--- src/rtl/mac_acc_pkg.sv ---
// Shared types, constants and helpers for the signed MAC accumulator.
package mac_acc_pkg;

    // Frame control states.
    typedef enum logic [1:0] {
        StIdle,
        StAccum,
        StHold
    } state_e;

    localparam int unsigned PROD_W        = 64;
    localparam int unsigned LEN_DEFAULT   = 16;
    localparam int unsigned ACC_W_DEFAULT = 72;
    localparam int unsigned ACC_W_MAX     = 128;

    // Ceiling log2; returns 0 for value <= 1.
    function automatic int unsigned clog2(input int unsigned value);
        int unsigned res;
        res = 0;
        while ((64'd1 << res) < 64'(value)) begin
            res = res + 1;
        end
        return res;
    endfunction

    // Most positive signed value of a w-bit word, zero-extended to ACC_W_MAX bits.
    function automatic logic [ACC_W_MAX-1:0] sat_pos(input int unsigned w);
        logic [ACC_W_MAX-1:0] one;
        one = 1;
        return (one << (w - 1)) - one;
    endfunction

    // Most negative signed value of a w-bit word (only the low w bits are meaningful).
    function automatic logic [ACC_W_MAX-1:0] sat_neg(input int unsigned w);
        return ~sat_pos(w);
    endfunction

endpackage

--- src/rtl/signed_mac_accumulator_64bit_sat_add.sv ---
// Combinational ACC_W-bit signed adder with optional saturation.
module sat_add_signed
    import mac_acc_pkg::*;
#(
    parameter int unsigned ACC_W = ACC_W_DEFAULT,
    parameter bit          SAT   = 1'b1
) (
    input  logic [ACC_W-1:0] a,
    input  logic [ACC_W-1:0] b,
    output logic [ACC_W-1:0] sum,
    output logic             ovf
);

    localparam logic [ACC_W-1:0] MaxPos = ACC_W'(sat_pos(ACC_W));
    localparam logic [ACC_W-1:0] MinNeg = ACC_W'(sat_neg(ACC_W));

    logic [ACC_W:0] wide;

    // One-bit-wider add; the two top bits disagree exactly on signed overflow.
    always_comb begin
        wide = {a[ACC_W-1], a} + {b[ACC_W-1], b};
        ovf  = wide[ACC_W] ^ wide[ACC_W-1];
        sum  = wide[ACC_W-1:0];
        if (ovf && SAT) begin
            // wide[ACC_W] carries the true sign of the unbounded result.
            sum = wide[ACC_W] ? MinNeg : MaxPos;
        end
    end

endmodule

--- src/rtl/signed_mac_accumulator_64bit.sv ---
// Accumulates LEN signed 64-bit products into one frame sum and presents it on valid/ready.
module signed_mac_accumulator_64bit
    import mac_acc_pkg::*;
#(
    parameter int unsigned LEN   = LEN_DEFAULT,
    parameter int unsigned ACC_W = ACC_W_DEFAULT,
    parameter bit          SAT   = 1'b1
) (
    input  logic                       clk,
    input  logic                       rst,
    input  logic [PROD_W-1:0]          prod,
    input  logic                       in_valid,
    output logic                       in_ready,
    input  logic                       clear,
    output logic [ACC_W-1:0]           acc_out,
    output logic                       out_valid,
    input  logic                       out_ready,
    output logic                       overflow,
    output logic [clog2(LEN+1)-1:0]    term_cnt
);

    localparam int unsigned     CntW    = clog2(LEN + 1);
    localparam logic [CntW-1:0] LastCnt = CntW'(LEN - 1);

    state_e            state_q, state_d;
    logic [ACC_W-1:0]  acc_q, acc_d;
    logic [ACC_W-1:0]  acc_out_q, acc_out_d;
    logic              out_valid_q, out_valid_d;
    logic              ovf_q, ovf_d;
    logic [CntW-1:0]   cnt_q, cnt_d;

    logic [ACC_W-1:0]  prod_ext;
    logic [ACC_W-1:0]  add_sum;
    logic              add_ovf;
    logic              accept;

    assign prod_ext = ACC_W'($signed(prod));
    assign in_ready = (state_q != StHold);
    assign accept   = in_valid & in_ready;

    assign acc_out   = acc_out_q;
    assign out_valid = out_valid_q;
    assign overflow  = ovf_q;
    assign term_cnt  = cnt_q;

    sat_add_signed #(
        .ACC_W (ACC_W),
        .SAT   (SAT)
    ) u_add (
        .a   (acc_q),
        .b   (prod_ext),
        .sum (add_sum),
        .ovf (add_ovf)
    );

    // Next-state: clear beats everything; acc_q is always zero in StIdle, so the first
    // beat goes through the same adder as the rest.
    always_comb begin
        state_d     = state_q;
        acc_d       = acc_q;
        acc_out_d   = acc_out_q;
        out_valid_d = out_valid_q;
        ovf_d       = ovf_q;
        cnt_d       = cnt_q;
        if (clear) begin
            state_d     = StIdle;
            acc_d       = '0;
            cnt_d       = '0;
            ovf_d       = 1'b0;
            out_valid_d = 1'b0;
        end else begin
            unique case (state_q)
                StIdle, StAccum: begin
                    if (accept) begin
                        acc_d = add_sum;
                        cnt_d = cnt_q + CntW'(1);
                        ovf_d = ovf_q | add_ovf;
                        if (cnt_q == LastCnt) begin
                            state_d     = StHold;
                            acc_out_d   = add_sum;
                            out_valid_d = 1'b1;
                        end else begin
                            state_d = StAccum;
                        end
                    end
                end
                StHold: begin
                    if (out_ready) begin
                        state_d     = StIdle;
                        acc_d       = '0;
                        cnt_d       = '0;
                        ovf_d       = 1'b0;
                        out_valid_d = 1'b0;
                    end
                end
                default: state_d = StIdle;
            endcase
        end
    end

    // State and datapath registers.
    always_ff @(posedge clk or posedge rst) begin
        if (rst) begin
            state_q     <= StIdle;
            acc_q       <= '0;
            acc_out_q   <= '0;
            out_valid_q <= 1'b0;
            ovf_q       <= 1'b0;
            cnt_q       <= '0;
        end else begin
            state_q     <= state_d;
            acc_q       <= acc_d;
            acc_out_q   <= acc_out_d;
            out_valid_q <= out_valid_d;
            ovf_q       <= ovf_d;
            cnt_q       <= cnt_d;
        end
    end

endmodule

--- config.mk ---
export PLATFORM = ihp-sg13g2
export DESIGN_NAME = signed_mac_accumulator_64bit
export DESIGN_NICKNAME = d
export VERILOG_FILES = /design/src/rtl/mac_acc_pkg.sv /design/src/rtl/signed_mac_accumulator_64bit_sat_add.sv /design/src/rtl/signed_mac_accumulator_64bit.sv
export SDC_FILE = /design/constraint.sdc
export NUM_CORES = 1
export LEC_CHECK = 0
export ABC_AREA = 1
export BUFFER_PORTS_ARGS = -buffer_cell sg13g2_buf_1
export CORE_MARGIN = 30
export CORE_UTILIZATION = 42
export CTS_CLUSTER_SIZE = 7
export DETAILED_ROUTE_END_ITERATION = 6
export PLACE_DENSITY_LB_ADDON = 0.05
export SKIP_CTS_REPAIR_TIMING = 1
export SKIP_LAST_GASP = 1
export SYNTH_ARGS = -nofsm -noshare
export SYNTH_HDL_FRONTEND = slang
export SYNTH_HIERARCHICAL = 1
export SYNTH_SLANG_ARGS = --single-unit
--- constraint.sdc ---
create_clock -name clk -period 4.3 [get_ports clk]
set_input_delay 0.86 -clock clk [delete_from_list [all_inputs] [get_ports clk]]
set_output_delay 0.86 -clock clk [all_outputs]
set_load 0.05 [all_outputs]
==> results of run 1 <==
worst min-delay path: stages, from the launching register on:
cell	delay, ns
dfrbpq_1	0.17
nand2_1	0.04
o21ai_1	0.04
metal layers:
layer	share of wire [%]	GRT usage, %	vias up
Metal1	-	-	5432
Metal2	52	17.22	4383
Metal3	47	12.60	94
Metal4	1.4	0	0
Metal5	0	0	-
state kept, by name, indices dropped and copies added (netlist names):
register	cells
state_q	2
overflow	1
acc_q	72
term_cnt	5
acc_out	72
out_valid	1
kinds of logic (layout without fill, tap and decap cells):
family / count (synthesis) / count (layout) / synth area share (%)
simple gates: 793 / 793 / 32.28
buf+inv: 273 / 522 / 12.02
compound gates: 270 / 270 / 12.74
xor+xnor: 64 / 64 / 4.737
flops: 153 / 153 / 38.22
layout make-up:
class	instances	area, um2	share of cell area (%)
clock buffers	49	1504	6.887
multi-input cells	1127	9758	44.68
inverters	219	1192	5.458
flip-flops and latches	153	7495	34.32
clock inverters	7	38.10	0.1745
repair buffers	247	1853	8.482
where the power goes:
group	switching, mW	internal [mW]
Combinational	0.823	0.457
Sequential	0.0791	2.15
Clock	0.523	1.11
Total	1.43	3.71
synthesized netlist by cell type, types with 12 or more instances:
cell      instances  share of area [%]
buf_8            24                2.9
nor2b_1          43                2.0
nand2b_1         20               0.93
nand2_1         416                 15
nand3_1          60                2.8
dfrbpq_1        153                 38
a21oi_1          93                4.3
or2_1            12               0.56
o21ai_1         166                7.7
inv_1           219                6.1
xnor2_1          47                3.5
xor2_1           17                1.3
nor2_1          154                5.7
nand2_2          53                2.9
path summary, 6_finish.rpt:
kind	depth (start not counted)	end
setup reg to reg	44	acc_out[28]$_DFFE_PP0P_
setup / recovery	44	acc_out[28]$_DFFE_PP0P_
max in group asynchronous	6	acc_out[63]$_DFFE_PP0P_
min in group asynchronous	3	acc_q[51]$_DFFE_PP0P_
hold reg to reg	2	acc_out[35]$_DFFE_PP0P_
hold / removal	2	acc_out[35]$_DFFE_PP0P_
through the flow:
step           setup WS, ns  instances  hold WS, ns  power, mW
4_1_cts              0.5343       1802       0.2869      5.182
3_3_place_gp         0.1864       1746       0.2727      3.531
2_1_floorplan        0.6259       1553       0.2754      3.247
5_1_grt              0.1017       1802       0.2972      5.430
3_5_place_dp         0.1322       1746       0.2800      3.530
6_report             0.5381       1802       0.2831      5.141
==> flow_summary.yaml, run 1 <==
clock_network:
  cts_buffer_depth: 3
  ctsRootBufferMaster: "buf_8"
  path_clk_slew_ns: 0.03
  htreeDepth: 5
  cts-buffers-inserted: 49
  clkSinkCount: 153
  clk_latency_ns: 0.38
  cts_tree: "built"
worst_setup_path:
  cp_top_family: "simple AND/OR/NAND/NOR gates"
  timing.critical_path.slowest_cell_delay_ns: 0.30
  timing.critical_path.mode_cell: "nand2_2"
  endpoint_kind_of_the_worst_setup_timing_path: "flip-flop"
  worstSetupStartpoint: "prod[2]"
  cp.buffers_inverters: 4
  crit_path_max_fanout: 8
  cp_data_required_time_ns: 4.55
  reg2reg_setup_slack_ns: 0.88
  cp_data_arrival_time_ns: 4.01
  criticalPathCategory: "input pin to flip-flop"
  startpoint_type_of_the_worst_setup_path: "input pin"
  worstReg2RegStart: "acc_q[1]$_DFFE_PP0P_"
  crit_path_top_delay_cell: "nand3_1"
detailed_routing:
  finalWirelength_um: 42750
  detailroute.wirelength.metal3_um: 19930
  ant_nets: 0
  wire_per_inst_um: 23.73
  post-route-drc-count: 0
  drt_first_iter_violations: 403
  detail_route.vias_per_cell: 5.499
  via_count: 9909
  metal4_length_um: 601
  length_of_routed_wiring_on_metal2_um: 22220
  drt_first_pass_iters: 4
global_routing:
  grtUsageTotal_pct: 7.347
  grt_remaining_overflow: 0
  grt_start_max_net_pins: 17
  antenna_found_initial: 0
  grt_pass1_vias: 10370
  grt_first_pass_wirelength_um: 66340
placed_design:
  total_placed_instance_area_mm2: 0.02030
  detailed_place_hpwl_um: 34890
  gpl.final_weighted_congestion: 0.5279
  placement.io_buffers: 148
die:
  floorplan.initialDensity_pct: 42.23
  floorplan.die_area_mm2: 0.07622
  ioPinCount: 149
  chipHeight_um: 276.1
  core-area_mm2: 0.04644
  taps: 0
  row_count: 57
  die_width_um: 276.1
finish:
  final_cell_area_excluding_filler_cells_mm2: 0.02184
  fraction_of_layout_instances_using_a_drive_strength_above_1_pct: 7.048
  utilization_pct: 47.03
  layout_commonest_cell: "nand2_1"
  fill_cells: 2975
  fin_nets: 1866
  syn_to_final_growth_pct: 11.37
  antennaDiodeCount: 0
  final_cell_mix: "416 x nand2_1, 236 x buf_1, 226 x inv_1"
flow_run:
  drv.max_cap_violation_count: 0
hold_path:
  hold_start: "acc_out[35]$_DFFE_PP0P_"
  timing.hold.worst.class: "flip-flop to flip-flop"
logic_synthesis:
  syn_area_mm2: 0.01961
  count_of_warnings_emitted_by_yosys: 4
  synth_ff_type: "dfrbpq_1"
  synthesis.instances: 1553
  synthesized_nets: 1622
  yosys_register_bits: 153
  syn_avg_cell_area_um2: 12.63
  ys_seq_area_share_pct: 38.22
  synth.lib_cells_used.distinct: 32
timing:
  slew_headroom_pct: 80.72
  setup_violations: 0
  timing.final.crit_period_ns: 3.762
  setup_repair_after_global_routing_missed_its_margin: "no"
  clock-skew-final_ns: 0.01803
  totalNegativeSetupSlack_ns: 0
  timing.final.crit_share_pct: 87.49
  hold_violations: 0
  worst-slew-pin-transition_ns: 0.4835
  maxSlewViolCount: 0
  fmax_mhz: 265.8
  drv_fanout: 1
outcome:
  run_status: "finished, violations left"
  failed_checks: "max-fanout violations"
pwr:
  power.static_leakage_nw: 1619
  power.density_mw_per_mm2: 235.4
  max-vdd-ir-drop_uv: 12340
Note: power is estimated with default switching activity, not from simulation.
==> run 2, diff against run 1 <==
Clock period 4.3 ns to 4.1 ns, I/O delays scaled along.
==> run 2 against run 1 <==
  * The run still ends with max-fanout violations unresolved
  * Clock skew shrank 0.0079 ns
  * Clock power grew 6%
  * First-iteration DRC count grew 8.4%
  * Worst hold slack is essentially flat
  * Utilization grew 0.20 points
  * Combinational power grew 5%
  * Largest power group unchanged
==> flow_summary.yaml, run 2 (synthesized netlist as in run 1, its figures left out) <==
outcome:
  run_status: "finished, violations left"
  failed_checks: "max-fanout violations"
die:
  row_count: 57
  ioPinCount: 149
  core-area_mm2: 0.04644
  chipHeight_um: 276.1
  taps: 0
  floorplan.die_area_mm2: 0.07622
  die_width_um: 276.1
  floorplan.initialDensity_pct: 42.23
finish:
  fraction_of_layout_instances_using_a_drive_strength_above_1_pct: 7.258
  layout_commonest_cell: "nand2_1"
  final_cell_mix: "416 x nand2_1, 235 x buf_1, 226 x inv_1"
  fin_nets: 1869
  syn_to_final_growth_pct: 11.84
  antennaDiodeCount: 0
detailed_routing:
  post-route-drc-count: 0
  ant_nets: 0
  finalWirelength_um: 43080
  drt_first_iter_violations: 437
  detailroute.wirelength.metal3_um: 20100
  drt_first_pass_iters: 5
  wire_per_inst_um: 23.86
  length_of_routed_wiring_on_metal2_um: 22380
  via_count: 9982
  detail_route.vias_per_cell: 5.530
  metal4_length_um: 576
timing:
  drv_fanout: 1
  setup_repair_after_global_routing_missed_its_margin: "no"
  hold_violations: 0
  maxSlewViolCount: 0
  totalNegativeSetupSlack_ns: 0
  worst-slew-pin-transition_ns: 0.5318
  timing.final.crit_share_pct: 89.09
  timing.hold.ws_ns: 0.2826
  setup_violations: 0
  slew_headroom_pct: 78.79
  clock-skew-final_ns: 0.01017
  fmax_mhz: 273.8
  timing.final.crit_period_ns: 3.653
clock_network:
  cts_tree: "built"
  clk_latency_ns: 0.38
  clkSinkCount: 153
  cts_buffer_depth: 3
  ctsRootBufferMaster: "buf_8"
  htreeDepth: 5
  cts-buffers-inserted: 49
  path_clk_slew_ns: 0.03
global_routing:
  antenna_found_initial: 0
  grt_pass1_vias: 10460
  grt_start_max_net_pins: 17
  grt_first_pass_wirelength_um: 67180
  grtUsageTotal_pct: 7.424
  grt_remaining_overflow: 0
hold_path:
  hold_start: "acc_out[38]$_DFFE_PP0P_"
  timing.hold.worst.class: "flip-flop to flip-flop"
worst_setup_path:
  criticalPathCategory: "input pin to flip-flop"
  timing.critical_path.mode_cell: "nand2_2"
  startpoint_type_of_the_worst_setup_path: "input pin"
  crit_path_top_delay_cell: "buf_1"
  cp_top_family: "simple AND/OR/NAND/NOR gates"
  cp_data_required_time_ns: 4.34
  crit_path_max_fanout: 8
  worstSetupStartpoint: "prod[0]"
  cp.buffers_inverters: 5
  cp_data_arrival_time_ns: 3.89
  worstReg2RegStart: "acc_q[0]$_DFFE_PP0P_"
  endpoint_kind_of_the_worst_setup_timing_path: "flip-flop"
  timing.critical_path.slowest_cell_delay_ns: 0.18
pwr:
  power.static_leakage_nw: 1604
  power.density_mw_per_mm2: 246.5
  post-layout-total-power_mw: 5.406
  max-vdd-ir-drop_uv: 5112
placed_design:
  gpl.final_weighted_congestion: 0.5261
  detailed_place_hpwl_um: 35130
  placement.io_buffers: 148
flow_run:
  drv.max_cap_violation_count: 0
run 2: path summary, 6_finish.rpt:
| check | slack, ns | end | cells past startpoint |
|---|---|---|---|
| min in group asynchronous | 0.83 | acc_out[31]$_DFFE_PP0P_ | 2 |
| hold / removal | 0.28 | acc_out[38]$_DFFE_PP0P_ | 2 |
| max in group asynchronous | 2.32 | acc_q[60]$_DFFE_PP0P_ | 6 |
| setup / recovery | 0.45 | acc_q[0]$_DFFE_PP0P_ | 46 |
| hold reg to reg | 0.28 | acc_out[38]$_DFFE_PP0P_ | 2 |
| setup reg to reg | 0.77 | acc_q[0]$_DFFE_PP0P_ | 45 |
run 2: final cells by class:
| class | count | area, um2 |
|---|---|---|
| fill | 3006 | 24500 |
| multi-input combinational | 1127 | 9758 |
| sequential | 153 | 7495 |
| timing repair buffer | 250 | 1945 |
| clock buffer | 49 | 1504 |
| inverter | 219 | 1192 |
| clock inverter | 7 | 38.10 |
run 2: power by group:
group          internal, mW  switching [mW]  total, mW
combinational         0.487           0.858       1.34
sequential             2.25          0.0832       2.34
clock                  1.16           0.561       1.72
run 2: per-stage QoR:
stage               utilization [%]  instances  cell area, um2  setup slack [ns]
floorplan                         -       1553           19610            0.4659
global placement              43.91       1749           20390            0.1181
detailed placement            43.91       1749           20390           0.06108
CTS                           47.23       1805           21930            0.4499
global route                  47.23       1805           21930           0.04954
finish                        47.23       1805           21930            0.4475
run 2: routing by layer:
layer | vias to the layer above | GRT usage, % | part of all wire, %
Metal3 | 96 | 12.60 | 47
Metal4 | 2 | 0 | 1.3
Metal5 | - | 0 | 0.046
Metal2 | 4449 | 17.58 | 52
Metal1 | 5435 | - | -
run 2: worst register-to-register path: cells and delay by family, from the launching register on:
family | cells | stage delay, ns
AND/OR/NAND/NOR | 40 | 2.52
buffers and inverters | 4 | 0.39
flip-flops | 1 | 0.19
AO/OA/AOI/OAI | 1 | 0.10
==> run 3, diff against run 2 <==
Settings changed: CORE_MARGIN 30 to 17.
==> run 3 against run 2 <==
  * The run still ends with max-fanout violations unresolved
  * Utilization up 0.64 points
  * Non-clock buffer count down 4
  * Clock power hardly changed
  * Final cell count decreased by 0.22%
  * Sequential power is essentially flat
  * Global-route usage is 1.3 points higher
  * Via count increased by 0.76%
==> flow_summary.yaml, run 3 (synthesized netlist as in run 1, its figures left out) <==
outcome:
  run_status: "finished, violations left"
  failed_checks: "max-fanout violations"
detailed_routing:
  length_of_routed_wiring_on_metal2_um: 20930
  post-route-drc-count: 0
  wire_per_inst_um: 22.49
  ant_nets: 0
  route.top_layer_used: "Metal5"
  detail_route.vias_per_cell: 5.585
  metal4_length_um: 715
  drt_first_iter_violations: 399
  drt_first_pass_iters: 5
  finalWirelength_um: 40510
  detailroute.wirelength.metal3_um: 18850
  via_count: 10060
timing:
  setup_repair_after_global_routing_missed_its_margin: "no"
  totalNegativeSetupSlack_ns: 0
  clock-skew-final_ns: 0.01481
  fmax_mhz: 270.8
  timing.final.crit_period_ns: 3.693
  timing.final.crit_share_pct: 90.07
  slew_headroom_pct: 86.37
  worst-slew-pin-transition_ns: 0.3419
  hold_violations: 0
  post-route-worst-setup-slack_ns: 0.4070
  maxSlewViolCount: 0
  setup_violations: 0
  drv_fanout: 1
die:
  die_width_um: 250.1
  ioPinCount: 149
  chipHeight_um: 250.1
  taps: 0
  floorplan.initialDensity_pct: 42.98
  floorplan.die_area_mm2: 0.06254
  row_count: 56
  core-area_mm2: 0.04562
worst_setup_path:
  endpoint_kind_of_the_worst_setup_timing_path: "flip-flop"
  cp_data_arrival_time_ns: 3.93
  criticalPathCategory: "input pin to flip-flop"
  startpoint_type_of_the_worst_setup_path: "input pin"
  crit_path_max_fanout: 8
  timing.critical_path.slowest_cell_delay_ns: 0.17
  crit_path_top_delay_cell: "buf_1"
  r2r.worst_path.cells: 46
  timing.critical_path.mode_cell: "nand2_2"
  cp_data_required_time_ns: 4.34
pwr:
  power.density_mw_per_mm2: 246.5
  max-vdd-ir-drop_uv: 12270
  power.static_leakage_nw: 1573
finish:
  syn_to_final_growth_pct: 11.36
  fin_nets: 1865
  antennaDiodeCount: 0
  final_cell_mix: "416 x nand2_1, 237 x buf_1, 226 x inv_1"
  layout_commonest_cell: "nand2_1"
  fill_cells: 2888
  fraction_of_layout_instances_using_a_drive_strength_above_1_pct: 6.941
hold_path:
  hold_path_depth: 2
  timing.hold.worst.class: "flip-flop to flip-flop"
flow_run:
  drv.max_cap_violation_count: 0
clock_network:
  htreeDepth: 5
  path_clk_slew_ns: 0.03
  cts-buffers-inserted: 49
  cts_tree: "built"
  cts_buffer_depth: 3
  clkSinkCount: 153
  ctsRootBufferMaster: "buf_8"
  clk_latency_ns: 0.38
placed_design:
  placement.io_buffers: 148
  gpl.final_weighted_congestion: 0.5135
  detailed_place_hpwl_um: 32910
  placement.setup.worst_slack_ns: 0.007543
global_routing:
  grt_first_pass_wirelength_um: 64780
  antenna_found_initial: 0
  grt_pass1_vias: 10510
  grt_start_max_net_pins: 17
  grtUsageTotal_pct: 8.716
  grt_remaining_overflow: 0
==> run 3: cell count changes in the layout (fill, tap and decap cells not counted) <==
cell	before	now
buf_1	235	237
buf_8	39	36
buf_2	6	5
buf_4	3	1
==> run 3: cell type report <==
class                           instances  area [um2]  share of cell area, %
Clock buffer                           49        1504                  6.888
Clock inverter                          7       38.10                 0.1745
Inverter                              219        1192                  5.459
Multi-Input combinational cell       1127        9758                  44.68
Sequential cell                       153        7495                  34.32
Timing Repair Buffer                  246        1851                  8.475
==> run 3: report_power, final <==
part | total [mW] | internal (mW) | switching [mW]
Combinational | 1.34 | 0.481 | 0.862
Clock | 1.70 | 1.16 | 0.541
Sequential | 2.34 | 2.25 | 0.0832
==> run 3: through the flow <==
step	total power, mW	instance area (um2)	util, %	cells	hold WS, ns
finish	5.384	21840	47.87	1801	0.2829
global route	5.705	21840	47.87	1801	0.2998
CTS	5.429	21840	47.87	1801	0.2881
detailed placement	3.697	20300	44.49	1745	0.2792
global placement	3.696	20300	44.49	1745	0.2765
floorplan	3.406	19610	-	1553	0.2754
==> run 3: critical path, delay by kind of cell <==
kind,cells,cell delay [ns]
compound gates,1,0.08
buf+inv,6,0.53
simple gates,40,2.54
==> run 3: path summary, 6_finish.rpt <==
| kind | startpoint | to | slack, ns |
|---|---|---|---|
| worst max-delay path | prod[0] | acc_out[17]$_DFFE_PP0P_ | 0.41 |
| worst min-delay path | acc_out[38]$_DFFE_PP0P_ | acc_out[38]$_DFFE_PP0P_ | 0.28 |
| worst max register to register | acc_q[0]$_DFFE_PP0P_ | acc_out[17]$_DFFE_PP0P_ | 0.72 |
| worst min register to register | acc_out[38]$_DFFE_PP0P_ | acc_out[38]$_DFFE_PP0P_ | 0.28 |
| max in group asynchronous | rst | acc_out[49]$_DFFE_PP0P_ | 2.25 |
| min in group asynchronous | rst | acc_q[16]$_DFFE_PP0P_ | 0.86 |
==> run 3: routing by layer <==
layer / up-vias / track usage [%]
Metal2: 4526 / 20.62
Metal4: 4 / 0
Metal5: - / 0
Metal1: 5431 / -
Metal3: 97 / 14.79
